### config.mk
export PLATFORM = asap7
export DESIGN_NAME = slave_if_wr_arb
export DESIGN_NICKNAME = d
export VERILOG_FILES = /design/src/rtl/slave_if_wr_arb.sv
export SDC_FILE = /design/constraint.sdc
export NUM_CORES = 1
export LEC_CHECK = 0
export BUFFER_PORTS_ARGS = -buffer_cell BUFx4_ASAP7_75t_R
export CAP_MARGIN = 20
export CORE_MARGIN = 1
export CORE_UTILIZATION = 44
export CORNER = TC
export CTS_BUF_LIST = BUFx8_ASAP7_75t_R
export DETAILED_ROUTE_END_ITERATION = 8
export GPL_TIMING_DRIVEN = 0
export PLACE_DENSITY = 0.89
export SETUP_SLACK_MARGIN = 50.0
export SYNTH_ARGS = -nofsm -noshare
export SYNTH_HDL_FRONTEND = slang
export SYNTH_SLANG_ARGS = --single-unit
### constraint.sdc
# times in ps, capacitances in fF
create_clock -name iClk -period 390 [get_ports iClk]
set_clock_uncertainty 20 [all_clocks]
set_input_delay 19.5 -clock iClk [delete_from_list [all_inputs] [get_ports iClk]]
set_output_delay 19.5 -clock iClk [all_outputs]
set_load 1 [all_outputs]
### src/rtl/slave_if_wr_arb.sv
// Round-robin write arbiter sharing one slave write port among four master_if
// write channels; a grant is held for a whole burst until its Last beat is accepted.
module slave_if_wr_arb #(
  parameter int AW = 12,
  parameter int DW = 32,
  parameter int SW = 4
) (
  input  logic          iClk,
  input  logic          iRst,
  input  logic          iMst0WrReq,
  input  logic          iMst0WrValid,
  input  logic [AW-1:0] iMst0WrAddr,
  input  logic [SW-1:0] iMst0WrSel,
  input  logic [DW-1:0] iMst0WrData,
  input  logic          iMst0WrLast,
  output logic          oMst0WrReady,
  input  logic          iMst1WrReq,
  input  logic          iMst1WrValid,
  input  logic [AW-1:0] iMst1WrAddr,
  input  logic [SW-1:0] iMst1WrSel,
  input  logic [DW-1:0] iMst1WrData,
  input  logic          iMst1WrLast,
  output logic          oMst1WrReady,
  input  logic          iMst2WrReq,
  input  logic          iMst2WrValid,
  input  logic [AW-1:0] iMst2WrAddr,
  input  logic [SW-1:0] iMst2WrSel,
  input  logic [DW-1:0] iMst2WrData,
  input  logic          iMst2WrLast,
  output logic          oMst2WrReady,
  input  logic          iMst3WrReq,
  input  logic          iMst3WrValid,
  input  logic [AW-1:0] iMst3WrAddr,
  input  logic [SW-1:0] iMst3WrSel,
  input  logic [DW-1:0] iMst3WrData,
  input  logic          iMst3WrLast,
  output logic          oMst3WrReady,
  output logic          oSlvWrReq,
  output logic          oSlvWrValid,
  output logic [AW-1:0] oSlvWrAddr,
  output logic [SW-1:0] oSlvWrSel,
  output logic [DW-1:0] oSlvWrData,
  output logic          oSlvWrLast,
  input  logic          iSlvWrReady,
  output logic [3:0]    oGrant,
  output logic          oDbgBurst,
  output logic [1:0]    oDbgGntIdx,
  output logic [1:0]    oDbgRrPtr
);

  // Handshake: a beat transfers on a rising iClk edge where oSlvWrValid and
  // iSlvWrReady are both high; the granted master sees that same ready, the
  // others see 0 and must hold their beat unchanged.

  typedef enum logic {ST_IDLE, ST_BURST} st_e;

  st_e        st_q, st_d;
  logic [1:0] gnt_q, gnt_d;
  logic [1:0] rr_q, rr_d;

  logic [3:0]    req, valid, last;
  logic [AW-1:0] addr [4];
  logic [SW-1:0] sel  [4];
  logic [DW-1:0] data [4];
  logic [3:0]    rdy;

  assign req   = {iMst3WrReq,   iMst2WrReq,   iMst1WrReq,   iMst0WrReq};
  assign valid = {iMst3WrValid, iMst2WrValid, iMst1WrValid, iMst0WrValid};
  assign last  = {iMst3WrLast,  iMst2WrLast,  iMst1WrLast,  iMst0WrLast};
  assign addr[0] = iMst0WrAddr;
  assign addr[1] = iMst1WrAddr;
  assign addr[2] = iMst2WrAddr;
  assign addr[3] = iMst3WrAddr;
  assign sel[0]  = iMst0WrSel;
  assign sel[1]  = iMst1WrSel;
  assign sel[2]  = iMst2WrSel;
  assign sel[3]  = iMst3WrSel;
  assign data[0] = iMst0WrData;
  assign data[1] = iMst1WrData;
  assign data[2] = iMst2WrData;
  assign data[3] = iMst3WrData;

  logic       pick_vld;
  logic [1:0] pick_idx;
  logic [1:0] cand;

  // Descending scan so the candidate closest to rr_q is the one left standing.
  always_comb begin
    pick_vld = 1'b0;
    pick_idx = rr_q;
    cand     = rr_q;
    for (int k = 3; k >= 0; k--) begin
      cand = rr_q + 2'(k);
      if (req[cand]) begin
        pick_vld = 1'b1;
        pick_idx = cand;
      end
    end
  end

  logic burst;
  logic beat_hs;
  logic last_hs;
  logic abort;

  assign burst   = (st_q == ST_BURST);
  assign beat_hs = valid[gnt_q] & iSlvWrReady;
  assign last_hs = beat_hs & last[gnt_q];
  assign abort   = ~req[gnt_q] & ~valid[gnt_q];

  always_comb begin
    st_d  = st_q;
    gnt_d = gnt_q;
    rr_d  = rr_q;
    case (st_q)
      ST_IDLE: begin
        if (pick_vld) begin
          st_d  = ST_BURST;
          gnt_d = pick_idx;
        end
      end
      ST_BURST: begin
        if (last_hs || abort) begin
          st_d = ST_IDLE;
          rr_d = gnt_q + 2'd1;
        end
      end
      default: st_d = ST_IDLE;
    endcase
  end

  always_ff @(posedge iClk) begin
    if (iRst) begin
      st_q  <= ST_IDLE;
      gnt_q <= 2'd0;
      rr_q  <= 2'd0;
    end else begin
      st_q  <= st_d;
      gnt_q <= gnt_d;
      rr_q  <= rr_d;
    end
  end

  assign oGrant      = burst ? (4'b0001 << gnt_q) : 4'b0000;
  assign rdy         = oGrant & {4{iSlvWrReady}};
  assign oSlvWrReq   = burst;
  assign oSlvWrValid = burst & valid[gnt_q];
  assign oSlvWrLast  = burst & last[gnt_q];
  assign oSlvWrAddr  = burst ? addr[gnt_q] : '0;
  assign oSlvWrSel   = burst ? sel[gnt_q]  : '0;
  assign oSlvWrData  = burst ? data[gnt_q] : '0;

  assign oMst0WrReady = rdy[0];
  assign oMst1WrReady = rdy[1];
  assign oMst2WrReady = rdy[2];
  assign oMst3WrReady = rdy[3];

  assign oDbgBurst  = burst;
  assign oDbgGntIdx = gnt_q;
  assign oDbgRrPtr  = rr_q;

endmodule

==> results of run 1 <==
[cells in the mapped netlist, types with 2 or more instances]
library cell          number  area share [%]
AO21x1_ASAP7_75t_R       104              24
AND2x2_ASAP7_75t_R       102              23
OA211x2_ASAP7_75t_R       53              16
OR2x2_ASAP7_75t_R         49              11
BUFx2_ASAP7_75t_R         39             7.4
INVx1_ASAP7_75t_R         12             1.4
NAND2x1_ASAP7_75t_R        7             1.6
AND3x1_ASAP7_75t_R         6             1.4
DFFHQNx1_ASAP7_75t_R       5             3.8
AO211x2_ASAP7_75t_R        4             2.4
AOI211x1_ASAP7_75t_R       3             1.4
OR3x1_ASAP7_75t_R          3            0.68
AND4x1_ASAP7_75t_R         2            0.53
AO221x1_ASAP7_75t_R        2            0.76
AO32x1_ASAP7_75t_R         2            0.61
AOI21x1_ASAP7_75t_R        2            0.61
BUFx6f_ASAP7_75t_R         2            0.76
[cell type report]
| class | instances | area, um^2 | area share (%) |
|---|---|---|---|
| well taps | 68 | 1.98 | 2.78 |
| repair buffers | 284 | 29.0 | 40.7 |
| clock buffers | 3 | 0.525 | 0.737 |
| plain buffers | 42 | 4.53 | 6.37 |
| multi-input cells | 345 | 33.0 | 46.3 |
| flip-flops and latches | 5 | 1.46 | 2.05 |
| inverters | 14 | 0.656 | 0.921 |
| clock inverters | 1 | 0.0437 | 0.0614 |
[what timing repair did]
item,CTS,global route
endpoints found under the setup margin,45,38
gates cloned,0,5
gates resized for setup,21,26
hold buffers,2,0
pin swaps,0,0
hold endpoints to repair,2,0
setup buffers,5,2
[sequential cells by signal, summed over array words and instances (netlist names)]
signal      cells
oDbgBurst       1
oDbgGntIdx      2
oDbgRrPtr       2
[stage by stage]
stage	setup slack, ps	utilization, %	hold WS (ps)	total power [mW]	instances
floorplan	109	-	-5.79	0.220	406
global placement	64.6	79.7	20.1	0.346	744
detailed placement	63.4	79.7	20.6	0.350	744
CTS	50.7	81.6	9.70	0.394	755
global route	46.8	83.5	12.5	0.421	762
finish	49.8	83.5	10.4	0.408	762
[power by group through the flow]
stage | Combinational (mW) | Sequential, mW | Clock, mW
floorplan | 0.198 | 0.0217 | 0
global placement | 0.325 | 0.0220 | 0
detailed placement | 0.328 | 0.0221 | 0
CTS | 0.338 | 0.0215 | 0.0345
global route | 0.364 | 0.0216 | 0.0355
finish | 0.352 | 0.0215 | 0.0348
[layer usage]
metal,up-vias,share of wire (%),global-route usage [%]
M2,2462,30,28.5
M5,0,8.7,6.13
M1,1996,-,-
M7,-,0,0
M3,461,44,29.1
M6,0,0,0
M4,161,17,7.93
[worst max-delay path: stages (launching register included)]
cell                  delay [ps]
DFFHQNx1_ASAP7_75t_R          60
BUFx3_ASAP7_75t_R             24
INVx2_ASAP7_75t_R              9
BUFx3_ASAP7_75t_R             28
BUFx6f_ASAP7_75t_R            27
AO21x1_ASAP7_75t_R            25
OR2x2_ASAP7_75t_R             23
OA211x2_ASAP7_75t_R           34
BUFx4_ASAP7_75t_R             27
[layout by cell type, fill, tap and decap left out]
cell type / n
BUFx8_ASAP7_75t_R: 3
BUFx6f_ASAP7_75t_R: 9
DFFHQNx1_ASAP7_75t_R: 5
AND4x1_ASAP7_75t_R: 2
AO22x1_ASAP7_75t_R: 1
NOR2x1_ASAP7_75t_R: 1
AO21x1_ASAP7_75t_R: 104
BUFx3_ASAP7_75t_R: 15
OR5x1_ASAP7_75t_R: 1
XOR2x2_ASAP7_75t_R: 1
OR2x2_ASAP7_75t_R: 49
AO211x2_ASAP7_75t_R: 4
BUFx4_ASAP7_75t_R: 269
INVx2_ASAP7_75t_R: 1
AO221x1_ASAP7_75t_R: 2
AOI21x1_ASAP7_75t_R: 2
OA211x2_ASAP7_75t_R: 53
BUFx2_ASAP7_75t_R: 25
AND2x2_ASAP7_75t_R: 102
BUFx4f_ASAP7_75t_R: 3
AOI211x1_ASAP7_75t_R: 3
AO32x1_ASAP7_75t_R: 2
OR3x1_ASAP7_75t_R: 3
NAND2x1_ASAP7_75t_R: 7
BUFx12f_ASAP7_75t_R: 5
INVx1_ASAP7_75t_R: 13
AND3x1_ASAP7_75t_R: 6
OA21x2_ASAP7_75t_R: 1
INVx3_ASAP7_75t_R: 1
OR4x1_ASAP7_75t_R: 1
[cell families (layout without fill, tap and decap cells)]
kind of cell | after synthesis | in the layout
DFF | 5 | 5
and+or+nand+nor | 172 | 172
xor gates and xnor gates | 1 | 1
AOI/OAI and AO/OA | 172 | 172
buffers and inverters | 56 | 344
[how the worst max path moves through the flow]
stage / to / slack (ps) / cells after the start
6_report: oSlvWrData[6] / 50 / 8
5_1_grt: oSlvWrData[6] / 47 / 8
4_1_cts: oSlvWrAddr[8] / 51 / 8
3_5_place_dp: oSlvWrData[0] / 63 / 7
3_3_place_gp: oSlvWrData[0] / 65 / 7
2_1_floorplan: oDbgRrPtr[1] / 109 / 6
==> results.json, run 1 <==
{
  "status": "finished, final reports clean",
  "reg2regPathDepth": 8,
  "placement.cell_area_um2": 67.9,
  "min_to": "oDbgGntIdx[0]",
  "fp.dieH_um": 11.3,
  "fp.dieW_um": 11.3,
  "achievable-frequency_mhz": 2940,
  "worstPathMaxFanout": 10,
  "grt_first_pass_wirelength_um": 2400,
  "ys_seq_area_share_pct": 3.80,
  "fin_area_um2": 71.2,
  "setup_total_negative_slack_ps": 0,
  "ys.flop_type": "DFFHQNx1_ASAP7_75t_R",
  "ys_warn_count": 1,
  "crit_required_ps": 351,
  "detail-route-antenna-nets": 0,
  "timing.reg2reg.setup_slack_ps": 57,
  "num_antenna_cells": 0,
  "cts.root.buffer_cell": "BUFx8_ASAP7_75t_R",
  "postSynthRegisterBits": 5,
  "yosys.area_share.xor_xnor_pct": 0.418,
  "synth_comb_area_leader": "compound AO/OA/AOI/OAI gates",
  "timing.slew.headroom_pct": 78.5,
  "synth_cell_type_count": 26,
  "static-leakage-power_nw": 77.7,
  "max_cap_violations": 0,
  "vias": 5080,
  "vdd_drop_max_v": 0.00175,
  "drc": 0,
  "switchingPower_mw": 0.133,
  "syn-cell-area_um2": 38.4,
  "post_synth_and_or_nand_nor_area_fraction_pct": 39.4,
  "grt_usage_pct": 14.7,
  "swShare_pct": 32.5,
  "wl_per_cell_um": 2.13,
  "initial_standard_cell_utilization_of_the_core_pct": 45.0,
  "timing.rr.start": "oDbgGntIdx[0]",
  "power_frac_seq_pct": 5.3,
  "synthesis.area_per_instance_um2": 0.0945,
  "numPortBuffers": 270,
  "clkSinkCount": 5,
  "area_growth_pct": 85.6,
  "placement_rows": 34,
  "fin_crit_sh_pct": 87.2,
  "timing.final.max_slew_violations": 0,
  "detail_route.first_pass.iterations": 3,
  "clkLatencyLatePin_ps": 41,
  "grt.overflow.total": 0,
  "routed-wl-m4_um": 275,
  "end_kind": "primary output",
  "setup.worst_path.class": "flop to primary output",
  "fillCellCount": 459,
  "final_net_count": 902,
  "logic_pwr_share_pct": 86.2,
  "grt_start_max_net_pins": 12,
  "gp_congestion": 0.577,
  "clk_pin_slew_ps": 10,
  "detail_route.wirelength.m2_um": 492,
  "top_level_ports": 271,
  "cts_tree": "built",
  "design.die.area_um2": 129,
  "power.internal_mw": 0.276,
  "min-delay-start": "iRst",
  "hold_class": "primary input to flop",
  "drt_wl_total_um": 1620,
  "core_um2": 85.3,
  "h_tree_levels": 1,
  "clockPowerShare_pct": 8.5,
  "reg2reg_to": "oDbgRrPtr[1]",
  "start_point_of_the_critical_path": "oDbgGntIdx[0]",
  "postSynthNetCount": 613,
  "dp_hpwl_um": 1340,
  "finalSetupViolations": 0,
  "grt_pass1_vias": 4998,
  "synthAdderAreaFrac_pct": 0,
  "netlist_instances": 406,
  "drt-vias-per-instance": 6.67,
  "power-per-cell-area_mw_per_mm2": 5730,
  "arrival_ps": 301,
  "period_minus_slack_ps": 340,
  "synth_compound_gate_area_share_pct": 46.2,
  "m3WireLength_um": 715,
  "rsz0062_at_grt": "true",
  "worst_hold_path.num_cells": 4,
  "cts-buffers-inserted": 3,
  "tightestPinTransition_ps": 68.7,
  "report.final.hold_viol_count": 0,
  "ctsLongestPathBuffers": 2,
  "synth_async_sr_flop_share_pct": 0,
  "drt_first_iter_violations": 67,
  "timing.critical_path.from_type": "flop",
  "proportion_of_layout_cells_with_a_drive_suffix_above_1_pct": 78.0
}
Note: power is estimated with default switching activity, not from simulation.
==> run 2, diff against run 1 <==
ABC_AREA = 1   (was not set)
CORE_ASPECT_RATIO = 0.8   (was not set)
CORE_UTILIZATION = 42   (was 44)
PLACE_DENSITY = 0.91   (was 0.89)
==> results.json, run 2 <==
{
  "setup.worst_path.class": "flop to primary output",
  "finalSetupViolations": 0,
  "placement_rows": 28,
  "fp.dieH_um": 9.88,
  "end_kind": "primary output",
  "fp.dieW_um": 11.9,
  "syn-cell-area_um2": 32.6,
  "clkLatencyLatePin_ps": 41,
  "cts.root.buffer_cell": "BUFx8_ASAP7_75t_R",
  "postSynthNetCount": 493,
  "grt_first_pass_wirelength_um": 2280,
  "ctsLongestPathBuffers": 2,
  "hold_class": "primary input to flop",
  "detail-route-antenna-nets": 0,
  "power-per-cell-area_mw_per_mm2": 12700,
  "core_um2": 73.9,
  "drt_first_iter_violations": 54,
  "ys_warn_count": 1,
  "synthDominantCellAreaShare_pct": 38.6,
  "timing.final.max_slew_violations": 0,
  "arrival_ps": 297,
  "crit_required_ps": 351,
  "status": "finished, final reports clean",
  "ys.flop_type": "DFFHQNx1_ASAP7_75t_R",
  "clkSinkCount": 5,
  "gp_congestion": 0.597,
  "layout_commonest_cell": "BUFx4_ASAP7_75t_R",
  "report.final.hold_viol_count": 0,
  "synth.top_cells.by_area": "AO22x1_ASAP7_75t_R, OA21x2_ASAP7_75t_R, OAI21x1_ASAP7_75t_R",
  "synth.most_common_cell": "AO22x1_ASAP7_75t_R",
  "clk_pin_slew_ps": 10,
  "synth_async_sr_flop_share_pct": 0,
  "area_growth_pct": 94.4,
  "vdd_drop_max_v": 0.00521,
  "achievable-frequency_mhz": 2970,
  "grt_start_max_net_pins": 12,
  "final_net_count": 776,
  "grt_usage_pct": 15.5,
  "detail_route.wirelength.m2_um": 454,
  "synth.largest_area_cell": "AO22x1_ASAP7_75t_R",
  "timing.critical_path.from_type": "flop",
  "fin_crit_sh_pct": 86.3,
  "grt_pass1_vias": 4369,
  "initial_standard_cell_utilization_of_the_core_pct": 44.1,
  "routed-wl-m4_um": 314,
  "dp_hpwl_um": 1290,
  "netlist_instances": 286,
  "ys_seq_area_share_pct": 4.47,
  "post-layout-total-power_mw": 0.804,
  "wl_per_cell_um": 2.47,
  "drt_wl_total_um": 1540,
  "numPortBuffers": 270,
  "num_antenna_cells": 0,
  "mostFrequentLayoutCells": "BUFx4_ASAP7_75t_R, AO22x1_ASAP7_75t_R, OA21x2_ASAP7_75t_R",
  "tightestPinTransition_ps": 58.1,
  "proportion_of_layout_cells_with_a_drive_suffix_above_1_pct": 68.8,
  "period_minus_slack_ps": 336,
  "cts-buffers-inserted": 3,
  "timing.slew.headroom_pct": 81.9,
  "postSynthRegisterBits": 5,
  "worstPathMaxFanout": 10,
  "synth_cell_type_count": 27,
  "rsz0062_at_grt": "false",
  "drt-vias-per-instance": 7.01,
  "vias": 4377,
  "m3WireLength_um": 642,
  "synth_common_cells": "AO22x1_ASAP7_75t_R, OA21x2_ASAP7_75t_R, BUFx2_ASAP7_75t_R",
  "synthesis.area_per_instance_um2": 0.114,
  "design.die.area_um2": 117,
  "grt.overflow.total": 0,
  "drc": 0,
  "static-leakage-power_nw": 65.5,
  "h_tree_levels": 1,
  "top_level_ports": 271,
  "max_cap_violations": 0,
  "cts_tree": "built",
  "setup_total_negative_slack_ps": 0,
  "detail_route.first_pass.iterations": 3
}
[run 2: cell count changes after synthesis, sizes merged, moves of 7 or more]
cell,change
AO22,+95
INV,+7
OAI21,+17
OR2,-49
OA211,-53
NOR2,+12
BUF,-9
AO21,-101
AND2,-93
NAND2,+9
OA21,+48
[run 2: path summary, 6_finish.rpt]
check / startpoint / end / slack, ps / depth (start not counted)
setup reg to reg: oDbgGntIdx[0] / oDbgRrPtr[1] / 82 / 12
setup / recovery: oDbgGntIdx[1] / oSlvWrData[12] / 54 / 8
hold / removal: iRst / oDbgGntIdx[0] / 7 / 5
hold reg to reg: oDbgRrPtr[0] / oDbgRrPtr[0] / 70 / 4
[run 2: per-stage QoR]
step / setup WS [ps] / utilization [%] / instance area [um^2] / hold WS, ps / std cells
detailed placement: 78.8 / 83.6 / 61.8 / 22.5 / 612
floorplan: 130 / - / 32.6 / -5.79 / 286
finish: 53.6 / 85.8 / 63.4 / 6.76 / 624
CTS: 50.2 / 85.4 / 63.1 / 4.81 / 623
global route: 49.6 / 85.8 / 63.4 / 6.25 / 624
global placement: 81.3 / 83.6 / 61.8 / 22.1 / 612
[run 2: kinds of logic after synthesis]
group	count (synthesis)	synth area share, %
DFF	5	4.47
xor gates and xnor gates	2	0.983
AOI/OAI and AO/OA	178	66.0
and+or+nand+nor	47	15.1
buffers and inverters	54	13.4
[run 2: per-layer routing]
metal | share of wire (%) | GRT usage (%) | up-vias
M1 | - | - | 1655
M2 | 29 | 28.3 | 2138
M3 | 42 | 29.5 | 444
M4 | 20 | 10.2 | 140
M5 | 8.5 | 7.96 | 0
M6 | 0 | 0 | 0
M7 | 0 | 0 | -
[run 2: critical path, stage by stage, from the launching register on]
cell and delay, ps:
DFFHQNx1_ASAP7_75t_R 58, BUFx12f_ASAP7_75t_R 26, INVx3_ASAP7_75t_R 13, NOR2x2_ASAP7_75t_R 19
BUFx4f_ASAP7_75t_R 29, BUFx3_ASAP7_75t_R 26, AO22x1_ASAP7_75t_R 29, OA21x2_ASAP7_75t_R 24
BUFx4_ASAP7_75t_R 26
[run 2: what timing repair did]
| item | in CTS | in global routing |
|---|---|---|
| hold buffers | 2 | 0 |
| resized for setup | 8 | 7 |
| endpoints found under the hold margin | 4 | 0 |
| setup endpoints to repair | 20 | 26 |
| pin swaps | 0 | 1 |
| setup buffers | 5 | 1 |
[run 2: cell type report]
type                    count  area, um^2
well taps                  56        1.63
fillers                   343        10.5
clock buffers               3       0.525
inverters                  21        1.24
repair buffers            278        28.3
plain buffers              33        3.41
clock inverters             1      0.0583
multi-input cells         227        26.8
flip-flops and latches      5        1.46
[run 2: report_power, final]
part	switching [mW]	total, mW	internal (mW)
clock network	0.00827	0.0348	0.0265
registers	0.00377	0.0304	0.0266
logic	0.332	0.739	0.407
total	0.344	0.804	0.460
==> run 3, diff against run 2 <==
CORE_UTILIZATION = 35   (was 42)
PLACE_DENSITY = 0.81   (was 0.91)
clock period = 278 ps   (was 390 ps; I/O delays follow)
==> results.json, run 3 (synthesis results as in run 2) <==
{
  "status": "finished, violations left",
  "failed_checks": "negative setup slack",
  "m3WireLength_um": 661,
  "max_cap_violations": 0,
  "setup.worst_path.class": "flop to primary output",
  "arrival_ps": 272,
  "critical_path.top_delay_family": "buffers and inverters",
  "layout_commonest_cell": "BUFx4_ASAP7_75t_R",
  "swShare_pct": 38.3,
  "preCtsSetupSlack_ps": -30.6,
  "postLayoutCoreUtil_pct": 79.1,
  "ctsLongestPathBuffers": 2,
  "stages_on_worst_setup_path": 8,
  "num_antenna_cells": 0,
  "grt_usage_pct": 13.4,
  "dp_hpwl_um": 1300,
  "critPathMostFrequentCell": "BUFx6f_ASAP7_75t_R",
  "power_frac_seq_pct": 2.9,
  "switchingPower_mw": 0.545,
  "clkLatencyLatePin_ps": 41,
  "drt-vias-per-instance": 6.68,
  "mostFrequentLayoutCells": "BUFx4_ASAP7_75t_R, BUFx6f_ASAP7_75t_R, AO22x1_ASAP7_75t_R",
  "sequential_cell_area_um2": 1.46,
  "clockPowerShare_pct": 3.3,
  "logic_pwr_share_pct": 93.8,
  "tightestPinTransition_ps": 54.8,
  "placement.cell_area_um2": 62.0,
  "cts_tree": "built",
  "detail_route.first_pass.iterations": 4,
  "numPortBuffers": 270,
  "critPathBufInv": 5,
  "drt_wl_total_um": 1600,
  "timing.final.max_slew_violations": 0,
  "grt_start_max_net_pins": 11,
  "clk_pin_slew_ps": 9,
  "timing.critical_path.slowest_cell_delay_ps": 51,
  "hold_class": "primary input to flop",
  "routed-wl-m4_um": 268,
  "critical_path.slowest_cell": "DFFHQNx1_ASAP7_75t_R",
  "fillCellCount": 449,
  "wl_per_cell_um": 2.42,
  "achievable-frequency_mhz": 3260,
  "static-leakage-power_nw": 82.3,
  "vias": 4403,
  "grt.overflow.total": 0,
  "power.internal_mw": 0.877,
  "drc": 0,
  "layout_setup_ws_ps": -28.4,
  "setup_total_negative_slack_ps": -1285,
  "drt_first_iter_violations": 34,
  "period_minus_slack_ps": 306,
  "fp.dieW_um": 12.8,
  "core_um2": 89.9,
  "reg2regPathDepth": 11,
  "timing.critical_path.from_type": "flop",
  "final_net_count": 805,
  "worstPathMaxFanout": 10,
  "rsz0062_at_grt": "true",
  "grt_pass1_vias": 4220,
  "area_growth_pct": 118,
  "top_level_ports": 271,
  "gp_congestion": 0.575,
  "design.die.area_um2": 136,
  "proportion_of_layout_cells_with_a_drive_suffix_above_1_pct": 77.2,
  "clkSinkCount": 5,
  "placement_rows": 31,
  "timing.slew.headroom_pct": 82.9,
  "instances_no_fill": 659,
  "crit_required_ps": 244,
  "vdd_drop_max_v": 0.00986,
  "cts.root.buffer_cell": "BUFx8_ASAP7_75t_R",
  "fp.dieH_um": 10.6,
  "power-per-cell-area_mw_per_mm2": 20000,
  "place_inst": 618,
  "timing.critical_path.cells": "BUFx12 > INVx8 > NOR2x2 > BUFx6f > BUFx3 > AO22x2 > OA21x2 > BUFx6f",
  "detail_route.wirelength.m2_um": 539,
  "worst_hold_path.num_cells": 5,
  "h_tree_levels": 1,
  "finalSetupViolations": 53,
  "end_kind": "primary output",
  "report.final.hold_viol_count": 0,
  "multi_input_comb_area_um2": 27.5,
  "detail-route-antenna-nets": 0,
  "fin_crit_sh_pct": 110,
  "grt_first_pass_wirelength_um": 2280,
  "cts-buffers-inserted": 3,
  "initial_standard_cell_utilization_of_the_core_pct": 36.3,
  "fin_area_um2": 71.2
}
-- run 3: what timing repair did --
item / 4_1_cts / 5_1_grt
setup endpoints to repair: 64 / 66
gates cloned: 4 / 3
hold buffers: 2 / 0
setup buffers: 20 / 8
endpoints found under the hold margin: 5 / 0
pin swaps: 51 / 42
resized for setup: 156 / 52
-- run 3: final timing paths --
path,startpoint,to,slack [ps]
setup / recovery,oDbgGntIdx[1],oSlvWrData[17],-28
hold / removal,iRst,oDbgGntIdx[0],2
setup reg to reg,oDbgGntIdx[0],oDbgBurst,-24
hold reg to reg,oDbgRrPtr[0],oDbgRrPtr[0],71
-- run 3: worst register-to-register path, stage by stage (launching register included) --
cell                  delay (ps)
DFFHQNx1_ASAP7_75t_R          52
BUFx12_ASAP7_75t_R            31
INVx11_ASAP7_75t_R            11
NOR2x2_ASAP7_75t_R            16
BUFx6f_ASAP7_75t_R            23
BUFx6f_ASAP7_75t_R            18
AOI22x1_ASAP7_75t_R           13
NAND2x2_ASAP7_75t_R           19
BUFx3_ASAP7_75t_R             21
OAI21x1_ASAP7_75t_R           23
BUFx3_ASAP7_75t_R             27
AOI211x1_ASAP7_75t_R          14
-- run 3: final cells by class --
type / count / area share, %
Buffer: 33 / 6.68
Clock buffer: 3 / 0.738
Clock inverter: 1 / 0.0615
Inverter: 21 / 1.93
Multi-Input combinational cell: 227 / 38.7
Sequential cell: 5 / 2.05
Tap cell: 62 / 2.54
Timing Repair Buffer: 307 / 47.3
-- run 3: per-layer routing --
| metal | vias to the layer above | GRT usage (%) | share of wire, % |
|---|---|---|---|
| M1 | 1713 | - | - |
| M2 | 2168 | 28.6 | 34 |
| M3 | 396 | 24.3 | 41 |
| M4 | 124 | 7.42 | 17 |
| M5 | 2 | 5.52 | 7.9 |
| M6 | 0 | 0 | 0 |
| M7 | - | 0 | 0 |
-- run 3: power by group through the flow --
stage / sequential, mW / clock [mW] / combinational (mW)
after global placement: 0.0428 / 0 / 0.984
after CTS: 0.0414 / 0.0473 / 1.25
after global routing: 0.0417 / 0.0487 / 1.38
final: 0.0414 / 0.0470 / 1.33
after floorplan: 0.0426 / 0 / 0.652
after detailed placement: 0.0429 / 0 / 0.991
-- run 3: per-stage QoR --
stage / total power [mW] / hold slack, ps
global placement: 1.03 / 17.0
floorplan: 0.695 / -11.4
CTS: 1.34 / 0.512
global route: 1.47 / 6.17
detailed placement: 1.03 / 17.3
finish: 1.42 / 1.67
